`src/rtl/pcie_rr_sched.sv`:
```
// rtl/pcie_rr_sched.sv - PCIe read-request scheduler: 512 B requests, 8-tag pool, FIFO credit gating
module pcie_rr_sched (
    input  logic        clock,
    input  logic        reset,
    input  logic        start,
    input  logic        enable,
    input  logic [63:0] base_addr,
    input  logic [21:0] block_count,
    input  logic [15:0] fifo_space,
    output logic        rr_valid,
    output logic [63:0] rr_addr,
    output logic [7:0]  rr_tag,
    input  logic        rr_ready,
    input  logic        tag_done_valid,
    input  logic [7:0]  tag_done,
    output logic        busy,
    output logic        done,
    output logic        error
);

    typedef enum logic [1:0] {
        IDLE  = 2'd0,
        ARM   = 2'd1,
        REQ   = 2'd2,
        DRAIN = 2'd3
    } state_t;

    state_t      r_state;
    state_t      w_state_next;

    logic [63:0] r_addr;
    logic [63:0] r_rr_addr;
    logic [21:0] r_remaining;
    logic [7:0]  r_mask;
    logic [2:0]  r_tag;
    logic        r_busy;
    logic        r_done;
    logic        r_error;

    logic [3:0]  w_out_cnt;
    logic        w_free_found;
    logic [2:0]  w_free_tag;
    logic [16:0] w_need;
    logic        w_credit_ok;
    logic        w_grant;
    logic        w_accept;
    logic        w_load;
    logic        w_launch;
    logic        w_finish;
    logic [7:0]  w_rel_bit;
    logic        w_rel_ok;
    logic        w_rel_err;
    logic [7:0]  w_set_bit;
    logic [7:0]  w_mask_next;
    logic        w_unused;

    assign w_unused = ^{tag_done[7:3], base_addr[8:0]};

    // Tag choice and credit use the registered mask, so a tag released this
    // cycle only becomes allocatable from the next cycle on.
    always_comb begin
        w_out_cnt    = '0;
        w_free_found = 1'b0;
        w_free_tag   = '0;
        for (int i = 0; i < 8; i++) begin
            w_out_cnt = w_out_cnt + {3'b000, r_mask[i]};
        end
        for (int i = 7; i >= 0; i--) begin
            if (!r_mask[i]) begin
                w_free_found = 1'b1;
                w_free_tag   = 3'(i);
            end
        end
    end

    assign w_need      = {7'b0, w_out_cnt + 4'd1, 6'b0};
    assign w_credit_ok = ({1'b0, fifo_space} >= w_need);
    assign w_grant     = enable && (r_remaining != 22'd0) && w_free_found && w_credit_ok;
    assign w_accept    = (r_state == REQ) && rr_ready;

    assign w_rel_bit   = 8'b1 << tag_done[2:0];
    assign w_rel_ok    = tag_done_valid && ((r_mask & w_rel_bit) != 8'b0);
    assign w_rel_err   = tag_done_valid && ((r_mask & w_rel_bit) == 8'b0);
    assign w_set_bit   = w_accept ? (8'b1 << r_tag) : 8'b0;
    assign w_mask_next = (r_mask | w_set_bit) & ~(w_rel_ok ? w_rel_bit : 8'b0);

    always_ff @(posedge clock) begin
        if (!reset) begin
            r_state <= IDLE;
        end else begin
            r_state <= w_state_next;
        end
    end

    always_comb begin
        w_state_next = r_state;
        w_load       = 1'b0;
        w_launch     = 1'b0;
        w_finish     = 1'b0;
        case (r_state)
            IDLE: begin
                if (start) begin
                    w_load       = 1'b1;
                    w_state_next = (block_count == 22'd0) ? DRAIN : ARM;
                end
            end
            ARM: begin
                if (w_grant) begin
                    w_launch     = 1'b1;
                    w_state_next = REQ;
                end
            end
            REQ: begin
                if (rr_ready) begin
                    w_state_next = (r_remaining == 22'd1) ? DRAIN : ARM;
                end
            end
            DRAIN: begin
                if (r_mask == 8'b0) begin
                    w_finish     = 1'b1;
                    w_state_next = IDLE;
                end
            end
            default: w_state_next = IDLE;
        endcase
    end

    always_ff @(posedge clock) begin
        if (!reset) begin
            r_addr      <= '0;
            r_rr_addr   <= '0;
            r_remaining <= '0;
            r_mask      <= '0;
            r_tag       <= '0;
            r_busy      <= 1'b0;
            r_done      <= 1'b0;
            r_error     <= 1'b0;
        end else begin
            r_done <= w_finish;
            r_mask <= w_mask_next;
            if (w_rel_err) begin
                r_error <= 1'b1;
            end
            if (w_load) begin
                r_addr      <= {base_addr[63:9], 9'b0};
                r_remaining <= block_count;
                r_busy      <= 1'b1;
            end
            if (w_finish) begin
                r_busy <= 1'b0;
            end
            if (w_launch) begin
                r_rr_addr <= r_addr;
                r_tag     <= w_free_tag;
            end
            if (w_accept) begin
                r_addr      <= r_addr + 64'd512;
                r_remaining <= r_remaining - 22'd1;
            end
        end
    end

    assign rr_valid = (r_state == REQ);
    assign rr_addr  = r_rr_addr;
    assign rr_tag   = {5'b00000, r_tag};
    assign busy     = r_busy;
    assign done     = r_done;
    assign error    = r_error;

endmodule

```
`config.mk`:
```
export PLATFORM = asap7
export DESIGN_NAME = pcie_rr_sched
export DESIGN_NICKNAME = d
export VERILOG_FILES = /design/src/rtl/pcie_rr_sched.sv
export SDC_FILE = /design/constraint.sdc
export NUM_CORES = 1
export LEC_CHECK = 0
export ABC_AREA = 1
export BUFFER_PORTS_ARGS = -buffer_cell BUFx2_ASAP7_75t_R
export CORE_MARGIN = 1.2
export CORE_UTILIZATION = 55
export CORNER = WC
export CTS_CLUSTER_DIAMETER = 10
export DETAILED_ROUTE_END_ITERATION = 12
export HOLD_SLACK_MARGIN = 10.0
export PLACE_DENSITY_LB_ADDON = 0.3
export SKIP_LAST_GASP = 1
export SLEW_MARGIN = 25
export SYNTH_ARGS = -nofsm -noshare
export SYNTH_HDL_FRONTEND = slang
export SYNTH_SLANG_ARGS = --single-unit
```
`constraint.sdc`:
```
# times in ps, capacitances in fF
create_clock -name clock -period 950 [get_ports clock]
set_input_delay 237.5 -clock clock [delete_from_list [all_inputs] [get_ports clock]]
set_output_delay 237.5 -clock clock [all_outputs]
set_load 5 [all_outputs]
```
After elaboration in Yosys (flattened, before gate mapping)

Cells that the tools add are included.

Add/subtract/negate cells: 10
Magnitude comparators: 1
Equality and inequality tests: 8
Shift-type cells: 2
Multiplexer cells: 35
Bitwise logic cells: 5
Reductions and logical operators: 15

Operator list:

| kind                     | count |
|---|---|
| $mux W64                 | 2 |
| $add A64 B10 Y64 const B | 1 |
| $mux W22                 | 2 |
| $mux W3                  | 8 |
| $eq A22 B1 Y1 const B    | 1 |
| $logic_not A22 Y1        | 1 |
| $reduce_bool A22 Y1      | 1 |
| $sub A22 B1 Y22 const B  | 1 |
| $add A4 B1 Y4            | 4 |
| $and A8 B8 Y8            | 2 |
| $ge A16 B10 Y1           | 1 |
| $logic_not A8 Y1         | 2 |
| $mux W8                  | 2 |
| $shl A1 B3 Y8 const A    | 2 |
| $mux W1                  | 14 |
| $mux W2                  | 6 |
| $not A8 Y8               | 1 |
| $or A8 B8 Y8             | 1 |
| $pmux W2 S4              | 1 |
| $reduce_bool A8 Y1       | 1 |
| $logic_and A1 B1 Y1      | 6 |
| $ne A2 B2 Y1 const B     | 3 |
| $add A3 B1 Y4            | 1 |
| $add A4 B1 Y4 const B    | 1 |
| other kinds (10)         | 11 |

Bits in registers: 166
Input port bits: 116
Output and inout port bits: 76

Depth between registers and ports, before layout

Gate-level depths: netlist of run 1.

Depth after elaboration: 12
Mapped depth: 18

Worst setup path after synthesis of run 1

No wires, ideal clock.

Kind: reg2reg
From: register r_mask[0]
To: register r_rr_addr[61] (netlist: rr_addr[61])
Library setup time: 29.9 ps
Data arrival time: 745.8 ps
Data required time: 920.1 ps
Path slack: 174.3 ps
Cell stages (with the launch flop): 18
Buffers on the path: 1
Path through: DFFHQNx1 NAND2x1 INVx1 NOR2x1 FAx1 INVx1 FAx1 INVx1 FAx1 AND2x2 AND3x1 AO21x1 OA21x2 AOI21x1 NOR2x2 BUFx3 AO21x1 AOI21x1

Word-level cells in the longest chain between the ends: 12

RTL lines:

| item                       | line | source |
|---|---|---|
| start, declared            | 34   | `logic [7:0] r_mask;` |
| start signal, assigned     | 140  | `r_mask <= w_mask_next;` |
| $add A1 B1 Y2              | 66   | `w_out_cnt = w_out_cnt + {3'b000, r_mask[i]};` |
| $add A2 B1 Y3              | 66   |  |
| $add A3 B1 Y4              | 66   |  |
| $add A4 B1 Y4 (4 in a row) | 66   |  |
| $add A4 B1 Y4              | 76   | `assign w_need = {7'b0, w_out_cnt + 4'd1, 6'b0};` |
| $ge A16 B10 Y1             | 77   | `assign w_credit_ok = ({1'b0, fifo_space} >= w_need);` |
| $logic_and A1 B1 Y1 (*)    | 78   | `assign w_grant = enable && (r_remaining != 22'd0) && w_free_found && w_credit_ok;` |
| $mux W1 (*)                | 108  | `if (w_grant) begin` |
| $mux W1 (*)                | 100  | `case (r_state)` |
| end signal, assigned       | 153  | `r_rr_addr <= r_addr;` |
| end, declared              | 32   | `logic [63:0] r_rr_addr;` |

Mark *: on every way between the ends. The rest lies on a longest branch, timed or not.
A chain may end at the register's enable or synchronous reset.

Worst setup path in the final report of run 1

From: register r_mask[0]
To: register r_rr_addr[11] (netlist: rr_addr[11])

Same word-level chain as after synthesis.

==> metrics.txt, run 1 <==
final non-filler cell total 1475; FP Rows 59; vias in the first global route 9978; reg2reg path depth 17; pwr/cell area between 2000 and 3000 nW/um2; buffer and inverter count on the worst path 4; status finished, final reports clean; Top FF cell, synth DFFHQNx1; ys async rst share 0%; Cells after DPL 1441; critical path required time around 1000 ps; Hold Crit Endpoint rr_addr[39]; final wirelength 3.016 mm; f_max 1148 MHz; DIE WIDTH approximately 19 um; period utilization between 90% and 100%; CTS buffer count 17; cell taking the most area after synthesis DFFHQNx1; first drt pass iteration count 4; first-pass GRT wire length between 4 and 5 mm; M4 Use GR 2.746%; arrival time of the worst setup path 967 ps; M3 Use GR 20.38%; total grt overflow 0; share of post-route cells with drive strength above 1 26.75%; Setup violations, final 0; actual slew at the worst max-slew pin between 200 and 250 ps; CP endpoint kind flop; Die Ht 18.68 um; crit path cell chain NAND2x1 -> INVx1 -> NOR2x1 -> FAx1 -> INVx1 -> FAx1 -> INVx1 -> FAx1 -> AND2x2 -> AND3x1 -> AO21x1 -> OA21x2 -> AOI21x1 -> NOR2x2 -> BUFx6f -> AO21x1 -> AOI21x1; clock skew 9.426 ps; cells after synthesis 1246; count of unique library cells instantiated by Yosys 43; hold_sp rr_addr[39]; final design utilization 62.53%; post-synth top area share between 20% and 30%; CTS tree built; Avg Vias per Cell about 7.3; Hold Path Class flop to flop; largest cells by area after synthesis DFFHQNx1 30%, AO21x1 8.4%, AOI21x1 8.4%; final hold viol count 0; post_cts resized 0; CP peak stage delay 108 ps; sequential fraction of the synthesis area 29.62%; gr usage total 10.32%; RSZ-0062 raised after global routing false; TritonCTS Sinks approximately 150; Nets 1464; H-Tree Level Count 4; max_cap viols 0; gr busiest metal M2; initial core utilization 56.46%; reg2reg start r_mask[0]; clk root buf BUFx4; DR vias 10803; Starting DRT DRC Count ~250; number of port buffers 157; DRC 0; pin count of the biggest net entering global routing 89; reg2reg end rr_addr[11]; startpoint types flop; Die Area around 350 um2; Slew Viols, Final 0; final setup TNS 0 ps; Slowest-stage cell, CP DFFHQNx1; Ys Warns 1; I/O pin count 192; CP top delay family simple AND/OR/NAND/NOR gates; setup slack, reg-to-reg 79 ps; post-route antenna net violation count 0; CP Depth 17; Netlist Area Pre-Place 145.7 um2; critical path type flop to flop; Final HPWL DP 2.184 mm; Leak Pwr approximately 2000 nW; hold path depth 2; syn avg cell area 0.1169 um2; Core Area 258.1 um2; routing usage on M2 24.43%; P&R area growth vs syn 10.75%; routed length per instance 2.045 um; worst vdd ir 1.100 mV; Skew-Pair Late Insertion Delay 126 ps; clk buf depth 2; largest fanout on the critical path 44; worst relative slew slack 22.42%; Worst-path clk slew 25 ps; final antenna diode count 0; Final min period 871.1 ps; routability cong. 0.5572; postcts setup bufs 0; cts hold-fix bufs 0; synthesis-stage register bit count 148
## cells in the mapped netlist, types with 4 or more instances
cell	number
OAI21x1	39
AO32x1	13
DFFHQNx1	148
BUFx3	5
XOR2x2	14
INVx1	184
AOI221x1	4
NOR2x1	74
AND4x1	15
NOR3x1	6
FAx1	4
AND2x2	59
OR3x1	24
NAND2x1	76
AOI22x1	7
AND3x1	48
NAND3x1	65
AO21x1	140
BUFx6f	6
OR4x1	15
OA21x2	47
OA211x2	23
AOI21x1	105
BUFx2	91
## flip-flops by register name, indices dropped and copies added (netlist names)
register and cells:
r_addr 55, error 1, r_state 2, r_tag 3, rr_addr 55, busy 1
r_remaining 22, r_mask 8, done 1
## worst max path at each step
stage	slack [ps]	to	startpoint
floorplan	174	rr_addr[61]	r_mask[0]
global placement	98	rr_addr[9]	r_mask[0]
detailed placement	84	rr_addr[12]	r_mask[0]
CTS	76	rr_addr[12]	r_mask[0]
global route	32	rr_addr[9]	r_mask[0]
finish	79	rr_addr[11]	r_mask[0]
## placed cells by master (no fill, tap or decap), types with 24 or more instances in the layout
master,count
AND2x2,59
AND3x1,48
AO21x1,140
AOI21x1,105
BUFx2,160
DFFHQNx1,148
INVx1,183
NAND2x1,76
NAND3x1,65
NOR2x1,74
OA21x2,47
OAI21x1,39
OR3x1,24
## cell type report
class	count	area, um2
repair buffers	172	13.34
flip-flops and latches	148	43.16
well taps	118	3.441
clock inverters	9	1.268
tie cells	14	0.6124
clock buffers	23	5.395
fillers	1451	96.69
inverters	187	8.281
multi-input cells	804	85.88
## stage by stage
step | instance area (um2) | setup slack, ps | power (mW) | hold slack [ps]
global placement | 154.2 | 98.06 | 0.2657 | 96.42
finish | 161.4 | 78.86 | 0.4254 | 96.59
detailed placement | 154.2 | 84.39 | 0.2666 | 96.84
global route | 161.4 | 32.10 | 0.4361 | 99.50
CTS | 160.8 | 76.15 | 0.4253 | 97.28
floorplan | 146.3 | 174.3 | 0.2552 | 94.49
## routing by layer
metal,vias to the layer above,wire length [um]
M6,0,0
M1,4310,-
M4,120,320
M3,593,1452
M7,-,0
M5,0,119
M2,5780,1123
## report_power, final
group	leakage [nW]	switching, mW	total (mW)	internal, mW
clock	128	0.0625	0.162	0.0996
combinational	1440	0.0561	0.0960	0.0385
sequential	390	0.00823	0.167	0.159
total	1960	0.127	0.425	0.297
## cell families after synthesis
group / count (synthesis) / synth area share (%)
simple gates: 395 / 28.15
compound gates: 388 / 28.37
buf+inv: 293 / 11.42
flops: 148 / 29.62
xor+xnor: 16 / 1.771
fa+ha+maj: 5 / 0.6504
other cells: 1 / 0.03002
## worst min-delay path: stages (launching register included)
cell,delay (ps)
DFFHQNx1,77
AO21x1,28
AOI21x1,13
Power figures use the tool's default switching activity.
==> run 2, diff against run 1 <==
--- a/config.mk
+++ b/config.mk
@@ -8,7 +8,7 @@
 export ABC_AREA = 1
 export BUFFER_PORTS_ARGS = -buffer_cell BUFx2_ASAP7_75t_R
 export CORE_MARGIN = 1.2
-export CORE_UTILIZATION = 55
+export CORE_UTILIZATION = 33
 export CORNER = WC
 export CTS_CLUSTER_DIAMETER = 10
 export DETAILED_ROUTE_END_ITERATION = 12
==> constraint.sdc (replaced) <==
# times in ps, capacitances in fF
create_clock -name clock -period 1026 [get_ports clock]
set_input_delay 256.5 -clock clock [delete_from_list [all_inputs] [get_ports clock]]
set_output_delay 256.5 -clock clock [all_outputs]
set_load 5 [all_outputs]
==> run 2 against run 1 <==
Compared with the run above: combinational power decreased by 6.5%; maximum frequency decreased by 3.8%; wire length increased by 14%; non-clock buffer count increased by 3; clock-buffer cell count increased by 4; cell count increased by 2.6%; worst hold slack improved by 0.18 ps; register-to-register slack improved by 42 ps; sequential power decreased by 7%; critical endpoint is now rr_addr[34].
==> metrics.txt, run 2 (synthesis results as in run 1) <==
routability cong. 0.5357 (-3.9%); most frequent cells in the layout 183 x INVx1, 165 x BUFx2, 148 x DFFHQNx1; routed length per instance 2.274 um (+11%); total grt overflow 0 (unchanged); actual slew at the worst max-slew pin 238.0 ps (-10.23 ps); CTS tree built; Nets 1467 (+0.20%); number of port buffers 157 (unchanged); final wirelength 3.443 mm (+14%); M4 Use GR 2.156% (-0.59 points); final design utilization 37.14% (-25 points); clock skew 8.024 ps (-1.402 ps); Die Ht 23.41 um (+25%); arrival time of the worst setup path 1003 ps (+35 ps); gr usage total 7.463% (-2.9 points); Leak Pwr 1968 nW (+0.38%); routing usage on M2 17.34% (-7.1 points); Design Area, Final 161.8 um2 (+0.24%); TritonCTS Sinks 148 (unchanged); Fill cells 2233 (+54%); vias in the first global route 10182 (+2.0%); Core Area 435.6 um2 (+69%); first drt pass iteration count 4 (unchanged); cts hold-fix bufs 0 (unchanged); max_cap viols 0 (unchanged); first-pass GRT wire length 5.291 mm (+12%); CP top delay family buffers and inverters; worst relative slew slack 25.62% (+3.2 points); most common cell after layout, fill and taps aside INVx1; M3 Use GR 14.90% (-5.5 points); Area after DPL 155.4 um2 (+0.79%); period utilization 88.25% (-3.5 points); buffer and inverter count on the worst path 5 (+1); share of post-route cells with drive strength above 1 26.91% (+0.16 points); clk buf depth 2 (unchanged); clk root buf BUFx4; RSZ-0062 raised after global routing false; final antenna diode count 0 (unchanged); CP endpoint kind flop; CTS buffer count 17 (unchanged); Starting DRT DRC Count 181 (-28%); postcts setup bufs 0 (unchanged); post-route antenna net violation count 0 (unchanged); critical path required time 1123 ps (+77 ps); Setup violations, final 0 (unchanged); reg2reg path depth 18 (+1); Final min period 905.4 ps (+34.27 ps); initial core utilization 33.45% (-23 points); Die Area 548.2 um2 (+57%); CP Depth 18 (+1); worst slack, placed 136.4 ps (+52.00 ps); largest fanout on the critical path 33 (-25%); Worst-path clk slew 25 ps (about the same); Avg Vias per Cell 7.165 (-2.2%); final setup TNS 0 ps (unchanged); P&R area growth vs syn 11.02%; hold path depth 2 (unchanged); FP Rows 77 (+31%); final hold viol count 0 (unchanged); final worst setup slack 120.6 ps (+41.73 ps); Slowest-stage cell, CP DFFHQNx1; pwr/cell area 2333 nW/um2 (-11%); total power 0.3775 mW (-11%); crit path cell chain NAND2x1 -> INVx1 -> NOR2x1 -> FAx1 -> INVx1 -> FAx1 -> INVx1 -> FAx1 -> AND2x2 -> AND3x1 -> AO21x1 -> OA21x2 -> AOI21x1 -> NOR2x2 -> BUFx2 -> BUFx6f -> AO21x1 -> AOI21x1; Skew-Pair Late Insertion Delay 129 ps (+3 ps); DR vias 10848 (+0.42%); Hold Path Class flop to flop; DIE WIDTH 23.41 um (+25%); CP peak stage delay 107 ps (about the same); gr busiest metal M2; worst vdd ir 0.7998 mV (-27%); Final HPWL DP 2.496 mm (+14%); critical path type flop to flop; H-Tree Level Count 4 (unchanged); pin count of the biggest net entering global routing 89 (unchanged); DRC 0 (unchanged); startpoint types flop; f_max 1104 MHz (-3.8%); Slew Viols, Final 0 (unchanged); status finished, final reports clean; post_cts resized 0 (unchanged); I/O pin count 192 (unchanged)
## run 2: layout make-up
type                            count  area (um2)  share of cell area [%]
Tie cell                           14      0.6124                  0.3785
Clock inverter                      5      0.3645                  0.2253
Multi-Input combinational cell    804       85.88                   53.09
Tap cell                          154       4.491                   2.776
Sequential cell                   148       43.16                   26.68
Timing Repair Buffer              175       13.95                   8.626
Inverter                          187       8.281                   5.119
Clock buffer                       27       5.030                   3.110
## run 2: power breakdown
| group | switching [mW] | leakage (nW) | internal [mW] |
|---|---|---|---|
| Clock | 0.0532 | 107 | 0.0795 |
| Sequential | 0.00759 | 390 | 0.147 |
| Combinational | 0.0527 | 1470 | 0.0356 |
| Total | 0.114 | 1970 | 0.262 |
## run 2: worst paths after layout
check,start,endpoint,slack (ps)
worst min register to register,rr_addr[60],rr_addr[60],97
worst max-delay path,r_mask[0],rr_addr[34],121
worst max register to register,r_mask[0],rr_addr[34],121
worst min-delay path,rr_addr[60],rr_addr[60],97
## run 2: layer usage
metal	up-vias	routed length, um
M2	5953	1437
M1	4316	-
M6	0	0
M5	0	92
M7	-	0
M4	100	249
M3	479	1663
## run 2: worst min-delay path: cells and delay by family (launching register included)
kind,cells,cell delay [ps]
AOI/OAI and AO/OA,2,41
DFF,1,76
## run 2: per-stage QoR
| stage | hold slack, ps | instances |
|---|---|---|
| floorplan | 94.49 | 1259 |
| global placement | 96.57 | 1479 |
| detailed placement | 96.73 | 1479 |
| CTS | 97.30 | 1511 |
| global route | 100.5 | 1514 |
| finish | 96.77 | 1514 |
==> run 3, diff against run 2 <==
--- a/config.mk
+++ b/config.mk
@@ -13,7 +13,7 @@
 export CTS_CLUSTER_DIAMETER = 10
 export DETAILED_ROUTE_END_ITERATION = 12
 export HOLD_SLACK_MARGIN = 10.0
-export PLACE_DENSITY_LB_ADDON = 0.3
+export PLACE_DENSITY = 0.55
 export SKIP_LAST_GASP = 1
 export SLEW_MARGIN = 25
 export SYNTH_ARGS = -nofsm -noshare
==> run 3 against run 2 <==
Compared with the run above: via count down 0.65%; non-clock buffer count up 4; die area unchanged; cell count about the same; clock-buffer cell count down 2; highest routed layer is now M6; combinational power about the same; maximum frequency down 1.8%.
==> metrics.txt, run 3 (synthesis results as in run 1) <==
status finished, final reports clean; DRC 0 (unchanged); total power 0.3899 mW (+3.3%); actual slew at the worst max-slew pin 244.0 ps (+5.971 ps); CTS buffer count 17 (unchanged); period utilization 89.84% (+1.6 points); DR vias 10777 (-0.65%); FP Rows 77 (unchanged); final setup TNS 0 ps (unchanged); pwr/cell area 2400 nW/um2 (+2.8%); Avg Vias per Cell 7.114 (-0.72%); Final HPWL DP 2.530 mm (+1.4%); f_max 1085 MHz (-1.8%); CTS tree built; first-pass GRT wire length 5.374 mm (+1.6%); max_cap viols 0 (unchanged); TritonCTS Sinks 148 (unchanged); most frequent cells in the layout 183 x INVx1, 165 x BUFx2, 148 x DFFHQNx1; P&R area growth vs syn 11.51%; Fill cells 2255 (+0.99%); gr usage total 7.571% (+0.11 points); Logic pwr share 23.1% (-0.7 points); vias in the first global route 10216 (+0.33%); clk buf depth 2 (unchanged); worst relative slew slack 23.75% (-1.9 points); worst slack, placed 102.5 ps (-33.89 ps); Nets 1471 (+0.27%); critical path required time 1125 ps (+2 ps); final antenna diode count 0 (unchanged); Leak Pwr 1982 nW (+0.74%); Hold Path Class flop to flop; number of port buffers 157 (unchanged); Skew-Pair Late Insertion Delay 129 ps (about the same); H-Tree Level Count 4 (unchanged); post-route antenna net violation count 0 (unchanged); Pint 0.2740 mW (+4.6%); gr busiest metal M2; Sw Pwr 0.1139 mW (+0.37%); CP endpoint kind flop; RSZ-0062 raised after global routing false; Core Area 435.6 um2 (unchanged); final hold viol count 0 (unchanged); worst vdd ir 1.033 mV (+29%); share of post-route cells with drive strength above 1 26.97% (+0.054 points); post_cts resized 0 (unchanged); Die Area 548.2 um2 (unchanged); DIE WIDTH 23.41 um (unchanged); clock skew 8.104 ps (+0.08009 ps); total grt overflow 0 (unchanged); Seq pwr share 39.7% (-1.3 points); Die Ht 23.41 um (unchanged); M4 Use GR 2.323% (+0.17 points); first drt pass iteration count 4 (unchanged); arrival time of the worst setup path 1021 ps (+18 ps); cts hold-fix bufs 0 (unchanged); pin count of the biggest net entering global routing 89 (unchanged); clk root buf BUFx4; largest fanout on the critical path 21 (-36%); Starting DRT DRC Count 207 (+14%); Final min period 921.8 ps (+16.35 ps); power share of the clock group 37.2% (+2.0 points); routability cong. 0.5432 (+1.4%); Setup violations, final 0 (unchanged); startpoint types flop; M3 Use GR 14.56% (-0.34 points); routed length per instance 2.302 um (+1.2%); Net Sw Frac 29.22% (-0.85 points); postcts setup bufs 0 (unchanged); I/O pin count 192 (unchanged); final wirelength 3.488 mm (+1.3%); Worst-path clk slew 24 ps (about the same); routing usage on M2 18.28% (+0.94 points); Slew Viols, Final 0 (unchanged); initial core utilization 33.45% (unchanged); most common cell after layout, fill and taps aside INVx1; final worst setup slack 104.2 ps (-16.35 ps); critical path type flop to flop
run 3: power by group through the flow:
stage	Combinational [mW]	Sequential, mW	Clock [mW]
5_1_grt	0.0949	0.155	0.152
2_1_floorplan	0.0780	0.158	0
6_report	0.0900	0.155	0.145
3_5_place_dp	0.0901	0.159	0
4_1_cts	0.0904	0.155	0.147
3_3_place_gp	0.0898	0.159	0
run 3: metal layers:
metal  routed length [um]  up-vias  share of wire (%)
M1                      -     4321                  -
M2                   1526     5869                 44
M7                      0        -                  0
M6                      3        0              0.086
M5                     97        3                2.8
M4                    238      114                6.8
M3                   1622      470                 47
run 3: per-stage QoR:
stage	hold WS [ps]	area [um2]	cells	util [%]
3_3_place_gp	97.11	156.0	1484	35.81
5_1_grt	100.5	162.5	1515	37.30
3_5_place_dp	96.75	156.0	1484	35.81
2_1_floorplan	94.49	146.3	1259	-
6_report	96.61	162.5	1515	37.30
4_1_cts	97.33	161.8	1513	37.15
run 3: cell type report:
class	count	area, um2	area share [%]
tie cells	14	0.6124	0.3769
flip-flops and latches	148	43.16	26.56
clock buffers	25	5.570	3.428
repair buffers	179	14.20	8.740
clock inverters	4	0.2916	0.1795
well taps	154	4.491	2.764
multi-input cells	804	85.88	52.85
inverters	187	8.281	5.097
run 3: final timing paths:
path | end | slack, ps | depth (start not counted) | startpoint
worst max-delay path | rr_addr[38] | 104 | 17 | r_mask[0]
worst min register to register | rr_addr[15] | 97 | 2 | rr_addr[15]
worst max register to register | rr_addr[38] | 104 | 17 | r_mask[0]
worst min-delay path | rr_addr[15] | 97 | 2 | rr_addr[15]
run 3: critical path, stage by stage (launching register included):
cell and delay, ps:
DFFHQNx1 109, NAND2x1 42, INVx1 36, NOR2x1 28, FAx1 65, INVx1 29, FAx1 34, INVx1 29
FAx1 87, AND2x2 50, AND3x1 34, AO21x1 41, OA21x2 38, AOI21x1 34, NOR2x2 78, BUFx5 83
AO21x1 41, AOI21x1 19
